$ cat config.mk
export PLATFORM = asap7
export DESIGN_NAME = timer_dev
export DESIGN_NICKNAME = d
export VERILOG_FILES = /design/src/rtl/timer_dev.sv
export SDC_FILE = /design/constraint.sdc
export NUM_CORES = 1
export LEC_CHECK = 0
export ABC_CLOCK_PERIOD_IN_PS = 287
export BUFFER_PORTS_ARGS = -buffer_cell BUFx2_ASAP7_75t_R
export CORE_MARGIN = 1.5
export CORE_UTILIZATION = 59
export CORNER = BC
export DETAILED_ROUTE_END_ITERATION = 8
export GPL_TIMING_DRIVEN = 0
export HOLD_SLACK_MARGIN = 6.0
export PLACE_DENSITY = 0.89
export SETUP_SLACK_MARGIN = 40.0
export SLEW_MARGIN = 20
export SYNTH_ARGS = -nofsm -noshare
export SYNTH_HDL_FRONTEND = slang
export SYNTH_SLANG_ARGS = --single-unit
$ cat constraint.sdc
# times in ps, capacitances in fF
create_clock -name clk -period 287 [get_ports clk]
set_clock_uncertainty 10 [all_clocks]
set_input_delay 14.35 -clock clk [delete_from_list [all_inputs] [get_ports clk]]
set_output_delay 14.35 -clock clk [all_outputs]
set_load 1 [all_outputs]
$ cat src/rtl/timer_dev.sv
// Memory-mapped down-counter timer: CTRL/PRESET/COUNT registers, a four-state
// IDLE/LOAD/CNT/INT sequencer, and a maskable one-shot level or auto-reload pulse irq.
module timer_dev #(
  parameter logic [31:0] PRESET_RST = 32'h0000_0000
) (
  input  logic        clk,
  input  logic        rst,
  input  logic        sel,
  input  logic        we,
  input  logic [1:0]  addr,
  input  logic [31:0] din,
  output logic [31:0] dout,
  output logic        irq
);

  typedef enum logic [1:0] {IDLE, LOAD, CNT, INT} state_t;

  state_t      state_q, state_d;
  logic [3:0]  ctrl_q, ctrl_d;
  logic [31:0] preset_q, preset_d;
  logic [31:0] count_q, count_d;
  logic        pend_q, pend_d;

  logic wr_ctrl, wr_preset, auto_mode, pend_set;

  assign wr_ctrl   = sel & we & (addr == 2'd0);
  assign wr_preset = sel & we & (addr == 2'd1);
  // Only MODE=01 reloads; 10 and 11 behave as one-shot.
  assign auto_mode = (ctrl_q[2:1] == 2'b01);

  always_comb begin
    state_d  = state_q;
    ctrl_d   = ctrl_q;
    preset_d = preset_q;
    count_d  = count_q;
    pend_d   = pend_q;
    pend_set = 1'b0;

    case (state_q)
      IDLE: begin
        if (ctrl_q[0]) state_d = LOAD;
      end
      LOAD: begin
        count_d = preset_q;
        state_d = CNT;
      end
      CNT: begin
        if (!ctrl_q[0]) begin
          state_d = IDLE;
        end else if (count_q > 32'd1) begin
          count_d = count_q - 32'd1;
        end else begin
          count_d = 32'd0;
          state_d = INT;
        end
      end
      INT: begin
        if (auto_mode) begin
          state_d = LOAD;
        end else begin
          ctrl_d[0] = 1'b0;
          pend_set  = 1'b1;
          state_d   = IDLE;
        end
      end
      default: state_d = IDLE;
    endcase

    // A bus write overrides the automatic EN clear; a one-shot event overrides the PEND clear.
    if (wr_ctrl | wr_preset) pend_d = 1'b0;
    if (pend_set)            pend_d = 1'b1;
    if (wr_ctrl)             ctrl_d = din[3:0];
    if (wr_preset)           preset_d = din;
  end

  always_ff @(posedge clk or posedge rst) begin
    if (rst) begin
      state_q  <= IDLE;
      ctrl_q   <= 4'b0000;
      preset_q <= PRESET_RST;
      count_q  <= 32'd0;
      pend_q   <= 1'b0;
    end else begin
      state_q  <= state_d;
      ctrl_q   <= ctrl_d;
      preset_q <= preset_d;
      count_q  <= count_d;
      pend_q   <= pend_d;
    end
  end

  always_comb begin
    case (addr)
      2'd0:    dout = {28'd0, ctrl_q};
      2'd1:    dout = preset_q;
      2'd2:    dout = count_q;
      default: dout = 32'd0;
    endcase
  end

  assign irq = ctrl_q[3] & ((state_q == INT) | pend_q);

endmodule

==> results of run 1 <==
per-stage QoR:
step,cells,hold slack (ps),power [W],utilization (%)
after global routing,881,6.58,0.00217,79.8
after detailed placement,730,14.8,0.00172,69.7
after CTS,880,6.01,0.00210,79.8
after floorplan,580,7.27,0.00156,-
final,881,8.04,0.00212,79.8
after global placement,728,20.7,0.00170,69.2
what timing repair did:
action                                  4_1_cts  5_1_grt
hold endpoints to repair                     78        1
endpoints found under the setup margin        0        0
setup buffers                                 0        0
hold buffers                                135        1
layer usage:
metal  GRT usage [%]  part of all wire, %
M6                 0                    0
M5              3.08                  4.0
M4              3.60                   14
M3              25.2                   52
M7                 0                    0
M2              24.9                   30
flip-flops by register name, indices dropped and copies added (netlist names):
signal,count
count_q,32
preset_q,32
ctrl_q,4
state_q,2
pend_q,1
cells in the mapped netlist, types with 7 or more instances:
cell         instances
BUFx6f               7
AND3x1              11
OR3x1                7
OA22x2               7
OAI22x1             42
AOI21x1             12
DFFASRHQNx1         71
AND2x2              26
OA21x2              55
INVx1               28
AO32x1              14
AND4x1              25
AO21x1              29
NAND2x1             71
BUFx2               40
NOR2x1               7
area by class of cell:
class | instances | share of cell area [%]
buffer | 53 | 4.78
clock buffer | 14 | 2.08
clock inverter | 1 | 0.0771
inverter | 30 | 1.48
multi-input combinational | 355 | 40.9
sequential | 71 | 28.5
tap | 80 | 2.47
tie | 71 | 3.29
timing repair buffer | 206 | 16.4
final timing paths:
kind	to	from
min in group asynchronous	pend_q	rst
min	preset_q[15]	din[15]
min reg2reg	count_q[29]	count_q[29]
max reg2reg	count_q[19]	state_q[1]
max	count_q[19]	state_q[1]
max in group asynchronous	preset_q[25]	rst
kinds of logic after synthesis:
group                  after synthesis
other                                1
AND/OR/NAND/NOR                    173
flip-flops                          71
AO/OA/AOI/OAI                      182
buffers and inverters               83
power groups by stage:
stage               Clock, W  Sequential, W  Combinational (W)
floorplan                  0       0.000651           0.000911
global placement           0       0.000667            0.00104
detailed placement         0       0.000666            0.00106
CTS                 0.000311       0.000658            0.00113
global route        0.000322       0.000666            0.00119
finish              0.000313       0.000659            0.00115
worst register-to-register path, stage by stage, from the launching register on:
cell	delay, ps
DFFASRHQNx1	61
INVx1	34
AND3x1	38
BUFx2	33
OA21x2	22
AO21x1	13
AO32x1	18
==> reports/results.ini, run 1 <==
[outcome]
status=complete, no violations

[worst_setup_path]
r2r_slack_ps=45
worst_setup_path_start_kind=register
path_depth=6
worst-path-buf-inv=2
end_kind=register
required_ps=311
crit_path_top_delay_cell=DFFASRHQNx1
path_delay_family=buffers and inverters
slowest_delay_ps=61
cp.arrival_ps=266
path_max_fanout=10
crit_chain=INVx1 -> AND3x1 -> BUFx2 -> OA21x2 -> AO21x1 -> AO32x1
rr_worst_depth=6
timing_worst_setup_path_type=reg -> reg

[drt]
num_vias=6504
vias_per_cell=7.38
remaining_drc_errors=0
wl_m2_um=565
routed-wl-m4_um=272
dr.pass1.iters=4
wl_m3_um=979
finalWirelength_mm=1.89
drt-initial-drc-count=189
wl_per_cell_um=2.15
antenna_left=0

[pwr]
combPwrFrac_pct=54.2
p_sw_w=0.000850
power_density_nw_per_um2=22400
p_int_w=0.00127
swShare_pct=40.1
power_leakage_nw=49.4
vdd_drop_max_v=0.0116
power_frac_seq_pct=31.1
pwr-share-clk_pct=14.7

[timing]
hold_violations=0
tightest_slew_ps=96.7
fmax_mhz=4130
period_share_pct=84.3
fin_ws_ps=45.1
finalSetupViolations=0
fin_crit_ps=242
finalSetupTns_ps=0
slew_violations=0
maxSlewHeadroom_pct=69.8
rsz0062_at_grt=false

[floorplanning]
die_h_um=14.0
rows=40
fp.dieW_um=14.0
dieArea_um2=196
core_area_um2=118
ios=71
initial_utilization_pct=60.4

[cells_and_area]
fillers=537
final_nets=835
final_common_cell=BUFx2
seq_area_um2=26.9
final_cell_mix=BUFx2 (244), NAND2x1 (71), DFFASRHQNx1 (71), TIEHIx1 (71), OA21x2 (55)
multi_input_area_um2=38.7
diodes=0
drive_gt1_share_pct=48.7
fin_area_um2=94.5
syn2layout_area_growth_pct=32.1

[cts]
cts_buffer_depth=2
clock_latency_ps=47
tritoncts=built
cts_max_level=3
numCtsBuffers=9
cts_sinks=71
clk_pin_slew_ps=17
post_cts_resized=0
clockRootBuffer=BUFx4

[logic_synthesis]
synth_simple_gate_area_share_pct=23.3
yosys.area.top_type_share_pct=37.6
avgSynthCellArea_um2=0.140
synth-adder-area-share_pct=0
async_flop_share_pct=100
yosys.area.top_type=DFFASRHQNx1
synth.area.top_cells=DFFASRHQNx1 (38%), NAND2x1 (8.7%), OAI22x1 (8.6%), OA21x2 (7.8%), BUFx2 (4.1%)
ys_seq_area_share_pct=37.6
ys.flop_type=DFFASRHQNx1
synth_compound_area_share_pct=30.8
ys.warnings.count=1
synth.ff_latch_count=71
synth_comb_area_leader=compound AO/OA/AOI/OAI gates
synth_cells=510
synth_area_um2=71.6
ys_types=39
synth_xor_area_share_pct=0

[hold_path]
hold_path.class=in -> reg
hold_path_depth=5

[flow_run]
maxCapViolations=0

[grt]
grt_util_all_layers_pct=11.7
grt_pass1_wl_mm=3.01
grt_pass1_vias=6009
grt_overflow=0
grt_max_degree=31

[placed_design]
place_hpwl_mm=1.28
io_buffers=68
post_dp_cell_area_um2=82.6
gp_congestion=0.625
place_ws_ps=55.2

No activity file was read; power rests on OpenSTA's default activity.
==> run 2: changes to the inputs <==
--- a/config.mk
+++ b/config.mk
@@ -5,15 +5,15 @@
 export SDC_FILE = /design/constraint.sdc
 export NUM_CORES = 1
 export LEC_CHECK = 0
-export ABC_CLOCK_PERIOD_IN_PS = 287
+export ABC_CLOCK_PERIOD_IN_PS = 212
 export BUFFER_PORTS_ARGS = -buffer_cell BUFx2_ASAP7_75t_R
 export CORE_MARGIN = 1.5
-export CORE_UTILIZATION = 59
+export CORE_UTILIZATION = 53
 export CORNER = BC
 export DETAILED_ROUTE_END_ITERATION = 8
 export GPL_TIMING_DRIVEN = 0
 export HOLD_SLACK_MARGIN = 6.0
-export PLACE_DENSITY = 0.89
+export PLACE_DENSITY = 0.85
 export SETUP_SLACK_MARGIN = 40.0
 export SLEW_MARGIN = 20
 export SYNTH_ARGS = -nofsm -noshare
==> constraint.sdc (replaced) <==
# times in ps, capacitances in fF
create_clock -name clk -period 212 [get_ports clk]
set_clock_uncertainty 10 [all_clocks]
set_input_delay 10.6 -clock clk [delete_from_list [all_inputs] [get_ports clk]]
set_output_delay 10.6 -clock clk [all_outputs]
set_load 1 [all_outputs]
==> run 2 against run 1 <==
  * The run now ends with setup timing unresolved
  * Die area grew 8.9%
  * Via count grew 7.5%
  * Critical path depth grew 2
  * Non-clock buffer count grew 76
  * Utilization shrank 0.31 points
  * Wire length grew 13%
  * Worst setup slack lost 57 ps
  * Largest cell class unchanged
==> reports/results.ini, run 2 (synthesized netlist as in run 1, its figures left out) <==
[timing]
fin_crit_ps=224  ; -17.7 ps
hold_violations=0  ; unchanged
maxSlewHeadroom_pct=81.2  ; +11 points
tightest_slew_ps=60.1  ; -36.6 ps
finalSetupTns_ps=-150  ; -150 ps
fin_ws_ps=-12.1  ; -57.3 ps
rsz0062_at_grt=true
fin_hold_ws_ps=6.08  ; -1.96 ps
period_share_pct=106  ; +21 points
fmax_mhz=4460  ; +7.9%
slew_violations=0  ; unchanged
finalSetupViolations=27  ; +27

[pwr]
swShare_pct=39.6  ; -0.51 points
pwr-share-clk_pct=11.8  ; -2.9 points
power_density_nw_per_um2=31000  ; +38%
combPwrFrac_pct=61.2  ; +7.0 points
p_int_w=0.00195  ; +54%
vdd_drop_max_v=0.0103  ; -11%
power.total_w=0.00323  ; +52%
power_leakage_nw=60.0  ; +21%
p_sw_w=0.00128  ; +51%
power_frac_seq_pct=27.0  ; -4.1 points

[cells_and_area]
drive_gt1_share_pct=55.4  ; +6.7 points
syn2layout_area_growth_pct=45.6
postLayoutCoreUtil_pct=79.5  ; -0.31 points
final_common_cell=BUFx2
final_cell_mix=BUFx2 (215), BUFx3 (83), DFFASRHQNx1 (71), TIEHIx1 (71), NAND2x1 (66)
fillers=541  ; +0.74%
final_nets=911  ; +9.1%
diodes=0  ; unchanged
reg.largest.list=count_q x32, preset_q x32, ctrl_q x4

[placed_design]
gp_congestion=0.589  ; -5.9%
io_buffers=68  ; unchanged
place_ws_ps=-13.9  ; -69.1 ps
place_hpwl_mm=1.29  ; +1.4%

[floorplanning]
rows=42  ; +5.0%
die_h_um=14.6  ; +4.3%
core_area_um2=131  ; +11%
dieArea_um2=214  ; +8.9%
fp.dieW_um=14.6  ; +4.3%
initial_utilization_pct=54.6  ; -5.8 points
ios=71  ; unchanged

[grt]
grt_pass1_vias=6376  ; +6.1%
grt_max_degree=29  ; -6.5%
grt_overflow=0  ; unchanged
grt_pass1_wl_mm=3.20  ; +6.3%
grt_util_all_layers_pct=11.7  ; -0.029 points

[worst_setup_path]
cp.arrival_ps=257  ; -9 ps
path_delay_family=compound AO/OA/AOI/OAI gates
crit_path_top_delay_cell=DFFASRHQNx1
slowest_delay_ps=44  ; -17 ps
worst_setup_path_start_kind=register
crit_top_cell=BUFx6f
required_ps=245  ; -66 ps
r2r_slack_ps=-12  ; -57 ps
crit_chain=BUFx6f -> AND4x1 -> BUFx6f -> AND4x2 -> AO31x2 -> BUFx6f -> OA31x2 -> OAI22x1
rr_worst_depth=8  ; +2
path_max_fanout=7  ; -3
timing_worst_setup_path_type=reg -> reg
r2r-start=count_q[16]
rr_endpoint=count_q[11]
worst-path-buf-inv=3  ; +1
end_kind=register

[outcome]
violations=setup timing
status=finished with violations

[flow_run]
maxCapViolations=0  ; unchanged

[cts]
numCtsBuffers=9  ; unchanged
clk_pin_slew_ps=18  ; about the same
clockRootBuffer=BUFx4
cts_max_level=3  ; unchanged
cts_buffer_depth=2  ; unchanged
cts_sinks=71  ; unchanged
clock_latency_ps=48  ; about the same
tritoncts=built

[drt]
wl_m2_um=647  ; +15%
antenna_left=0  ; unchanged
drt-initial-drc-count=173  ; -8.5%
finalWirelength_mm=2.14  ; +13%
routed-wl-m4_um=283  ; +4.0%
remaining_drc_errors=0  ; unchanged
wl_per_cell_um=2.23  ; +3.6%
vias_per_cell=7.27  ; -1.5%
dr.pass1.iters=4  ; unchanged
wl_m3_mm=1.14  ; +16%
num_vias=6995  ; +7.5%

[hold_path]
hold_path.class=in -> async

[run 2: timing repair]
item | 4_1_cts | 5_1_grt
setup buffers | 46 | 20
hold buffers | 142 | 0
setup endpoints to repair | 67 | 51
cloned | 3 | 1
pin swaps | 18 | 19
gates resized for setup | 59 | 24
endpoints found under the hold margin | 108 | 0
[run 2: worst max path at each step]
stage,start,end,slack (ps),cells past startpoint
3_5_place_dp,state_q[1],count_q[19],-14,6
5_1_grt,count_q[18],count_q[11],-13,8
3_3_place_gp,state_q[1],count_q[22],-12,6
2_1_floorplan,count_q[18],count_q[11],-1,8
6_report,count_q[16],count_q[11],-12,8
4_1_cts,count_q[18],count_q[11],-5,8
[run 2: worst register-to-register path, stage by stage (launching register included)]
cell	delay [ps]
DFFASRHQNx1	44
BUFx6f	15
AND4x1	25
BUFx6f	15
AND4x2	28
AO31x2	29
BUFx6f	20
OA31x2	23
OAI22x1	10
[run 2: area by class of cell]
| type | count | area, um^2 | share of cell area, % |
|---|---|---|---|
| well taps | 84 | 2.45 | 2.35 |
| tie cells | 71 | 3.11 | 2.98 |
| repair buffers | 282 | 23.2 | 22.3 |
| clock buffers | 12 | 1.50 | 1.44 |
| inverters | 30 | 1.46 | 1.40 |
| flip-flops and latches | 71 | 26.9 | 25.8 |
| clock inverters | 4 | 0.321 | 0.308 |
| multi-input cells | 355 | 39.8 | 38.2 |
| plain buffers | 53 | 5.45 | 5.23 |
[run 2: routing by layer]
metal / global-route usage, % / vias up / part of all wire (%)
M5: 3.06 / 0 / 3.5
M1: - / 2493 / -
M2: 24.5 / 3717 / 30
M3: 26.0 / 693 / 53
M7: 0 / - / 0
M6: 0 / 0 / 0
M4: 2.83 / 92 / 13
[run 2: through the flow]
step / std cells / cell area, um^2
after floorplan: 580 / 75.1
after global placement: 732 / 82.5
after detailed placement: 734 / 83.2
after CTS: 941 / 102
after global routing: 962 / 104
final: 962 / 104
[run 2: power groups by stage]
stage / Sequential (W) / Combinational, W / Clock (W)
detailed placement: 0.000904 / 0.00145 / 0
finish: 0.000874 / 0.00198 / 0.000381
floorplan: 0.000883 / 0.00125 / 0
global placement: 0.000906 / 0.00142 / 0
global route: 0.000882 / 0.00203 / 0.000394
CTS: 0.000870 / 0.00183 / 0.000379
==> run 3: changes to the inputs <==
--- a/config.mk
+++ b/config.mk
@@ -7,14 +7,14 @@
 export LEC_CHECK = 0
 export ABC_CLOCK_PERIOD_IN_PS = 212
 export BUFFER_PORTS_ARGS = -buffer_cell BUFx2_ASAP7_75t_R
-export CORE_MARGIN = 1.5
+export CORE_MARGIN = 1
 export CORE_UTILIZATION = 53
 export CORNER = BC
 export DETAILED_ROUTE_END_ITERATION = 8
 export GPL_TIMING_DRIVEN = 0
 export HOLD_SLACK_MARGIN = 6.0
 export PLACE_DENSITY = 0.85
-export SETUP_SLACK_MARGIN = 40.0
+export SETUP_SLACK_MARGIN = 50.0
 export SLEW_MARGIN = 20
 export SYNTH_ARGS = -nofsm -noshare
 export SYNTH_HDL_FRONTEND = slang
==> run 3 against run 2 <==
  * The run still ends with setup timing unresolved
  * Sequential cell count did not move
  * Sequential power grew 0.6%
  * Highest routed layer is now M6
  * Wire length up 1.3%
  * Fmax rose by 2.4%
  * Critical path type unchanged
  * Hold slack improved by 4.4 ps
  * First-iteration DRC count decreased by 6.4%
  * Die area down 13%
==> reports/results.ini, run 3 (synthesized netlist as in run 1, its figures left out) <==
[outcome]
status=finished with violations
violations=setup timing

[cells_and_area]
multi_input_area_um2=40.3  ; +1.2%
reg.largest.list=count_q x32, preset_q x32, ctrl_q x4
final_cell_mix=BUFx2 (201), BUFx3 (106), DFFASRHQNx1 (71), TIEHIx1 (71), NAND2x1 (66)
fin_area_um2=107  ; +2.2%
seq_area_um2=26.9  ; unchanged
syn2layout_area_growth_pct=48.8
fillers=561  ; +3.7%
final_common_cell=BUFx2
diodes=0  ; unchanged
final_nets=925  ; +1.5%
drive_gt1_share_pct=56.5  ; +1.1 points

[timing]
rsz0062_at_grt=true
period_share_pct=103  ; -2.5 points
finalSetupViolations=19  ; -30%
hold_violations=0  ; unchanged
fin_crit_ps=219  ; -5.30 ps
tightest_slew_ps=90.6  ; +30.6 ps
fmax_mhz=4570  ; +2.4%
slew_violations=0  ; unchanged
finalSetupTns_ps=-59.8  ; +90.0 ps
fin_hold_ws_ps=10.4  ; +4.37 ps
maxSlewHeadroom_pct=71.7  ; -9.5 points
fin_ws_ps=-6.83  ; +5.30 ps

[placed_design]
gp_congestion=0.611  ; +3.8%
place_ws_ps=-14.6  ; -0.663 ps
io_buffers=68  ; unchanged
post_dp_cell_area_um2=83.4  ; +0.32%
place_hpwl_mm=1.25  ; -3.7%

[flow_run]
maxCapViolations=0  ; unchanged

[floorplanning]
dieArea_um2=185  ; -13%
core_area_um2=131  ; unchanged
initial_utilization_pct=54.6  ; unchanged
ios=71  ; unchanged
die_h_um=13.6  ; -6.8%
fp.dieW_um=13.6  ; -6.8%
rows=42  ; unchanged

[drt]
drt-initial-drc-count=162  ; -6.4%
antenna_left=0  ; unchanged
wl_m2_um=624  ; -3.6%
vias_per_cell=7.25  ; -0.28%
routed-wl-m4_um=281  ; -0.71%
wl_m3_mm=1.17  ; +3.2%
finalWirelength_mm=2.17  ; +1.3%
wl_per_cell_um=2.22  ; -0.15%
remaining_drc_errors=0  ; unchanged
dr.pass1.iters=4  ; unchanged
num_vias=7077  ; +1.2%

[cts]
cts_sinks=71  ; unchanged
clock_latency_ps=48  ; about the same
cts_buffer_depth=2  ; unchanged
cts_max_level=3  ; unchanged
clockRootBuffer=BUFx4
tritoncts=built
numCtsBuffers=9  ; unchanged
clk_pin_slew_ps=17  ; about the same

[grt]
grt_pass1_vias=6531  ; +2.4%
grt_util_all_layers_pct=13.8  ; +2.1 points
grt_max_degree=26  ; -10%
grt_pass1_wl_mm=3.19  ; -0.38%
grt_overflow=0  ; unchanged

[pwr]
power.total_w=0.00332  ; +2.7%
vdd_drop_max_v=0.00953  ; -7.6%
power_density_nw_per_um2=31200  ; +0.48%
power_leakage_nw=61.9  ; +3.3%

[worst_setup_path]
cp.arrival_ps=251  ; -6 ps
timing_worst_setup_path_type=reg -> reg
worst_setup_path_start_kind=register
end_kind=register
path_max_fanout=7  ; unchanged
required_ps=244  ; about the same

[hold_path]
hold_path.class=in -> reg

==> run 3: cell types whose count changed in the layout (fill, tap and decap cells not counted), sizes merged <==
cell  before  now
INV       34   30
BUF      347  365
==> run 3: metrics by stage <==
step	util (%)	instances
final	81.3	976
after global routing	81.3	976
after CTS	78.1	947
after detailed placement	63.7	734
after global placement	63.2	732
after floorplan	-	580
==> run 3: report_power, final <==
| part | total (W) | internal (W) | switching [W] | leakage [nW] |
|---|---|---|---|---|
| combinational | 0.00209 | 0.00113 | 0.000959 | 52.0 |
| clock | 0.000353 | 0.000173 | 0.000180 | 1.21 |
| sequential | 0.000879 | 0.000734 | 0.000146 | 8.67 |
==> run 3: worst max-delay path: stages, from the launching register on <==
cell         delay, ps
DFFASRHQNx1         44
BUFx6f              14
AND4x1              25
BUFx6f              15
AND4x2              26
AO31x2              27
BUFx6f              18
OA31x2              21
OAI22x1              9
==> run 3: layout make-up <==
| cell class | instances | share of cell area (%) |
|---|---|---|
| clock buffer | 16 | 1.53 |
| timing repair buffer | 296 | 23.0 |
| tap | 84 | 2.30 |
| buffer | 53 | 5.76 |
| tie | 71 | 2.92 |
| inverter | 30 | 1.37 |
| sequential | 71 | 25.3 |
| multi-input combinational | 355 | 37.8 |
==> run 3: path summary, 6_finish.rpt <==
| kind | slack (ps) | start | endpoint | depth (start not counted) |
|---|---|---|---|---|
| worst max-delay path | -7 | count_q[19] | count_q[11] | 8 |
| worst min-delay path | 10 | addr[0] | ctrl_q[0] | 4 |
| worst max register to register | -7 | count_q[19] | count_q[11] | 8 |
| worst min register to register | 38 | count_q[29] | count_q[29] | 1 |
| max in group asynchronous | 128 | rst | preset_q[24] | 7 |
| min in group asynchronous | 17 | rst | ctrl_q[1] | 7 |
==> run 3: timing repair <==
action / in CTS / in global routing
gates cloned: 4 / 0
setup buffers: 48 / 29
hold buffers: 145 / 0
gates resized for setup: 72 / 43
endpoints found under the hold margin: 62 / 0
endpoints found under the setup margin: 68 / 69
pin swaps: 24 / 26
==> run 3: layer usage <==
metal  GRT usage, %  vias up  share of wire (%)
M1                -     2521                  -
M2             28.4     3774                 29
M3             30.3      675                 54
M4             3.37      105                 13
M5             4.66        2                4.1
M6                0        0              0.092
M7                0        -                  0
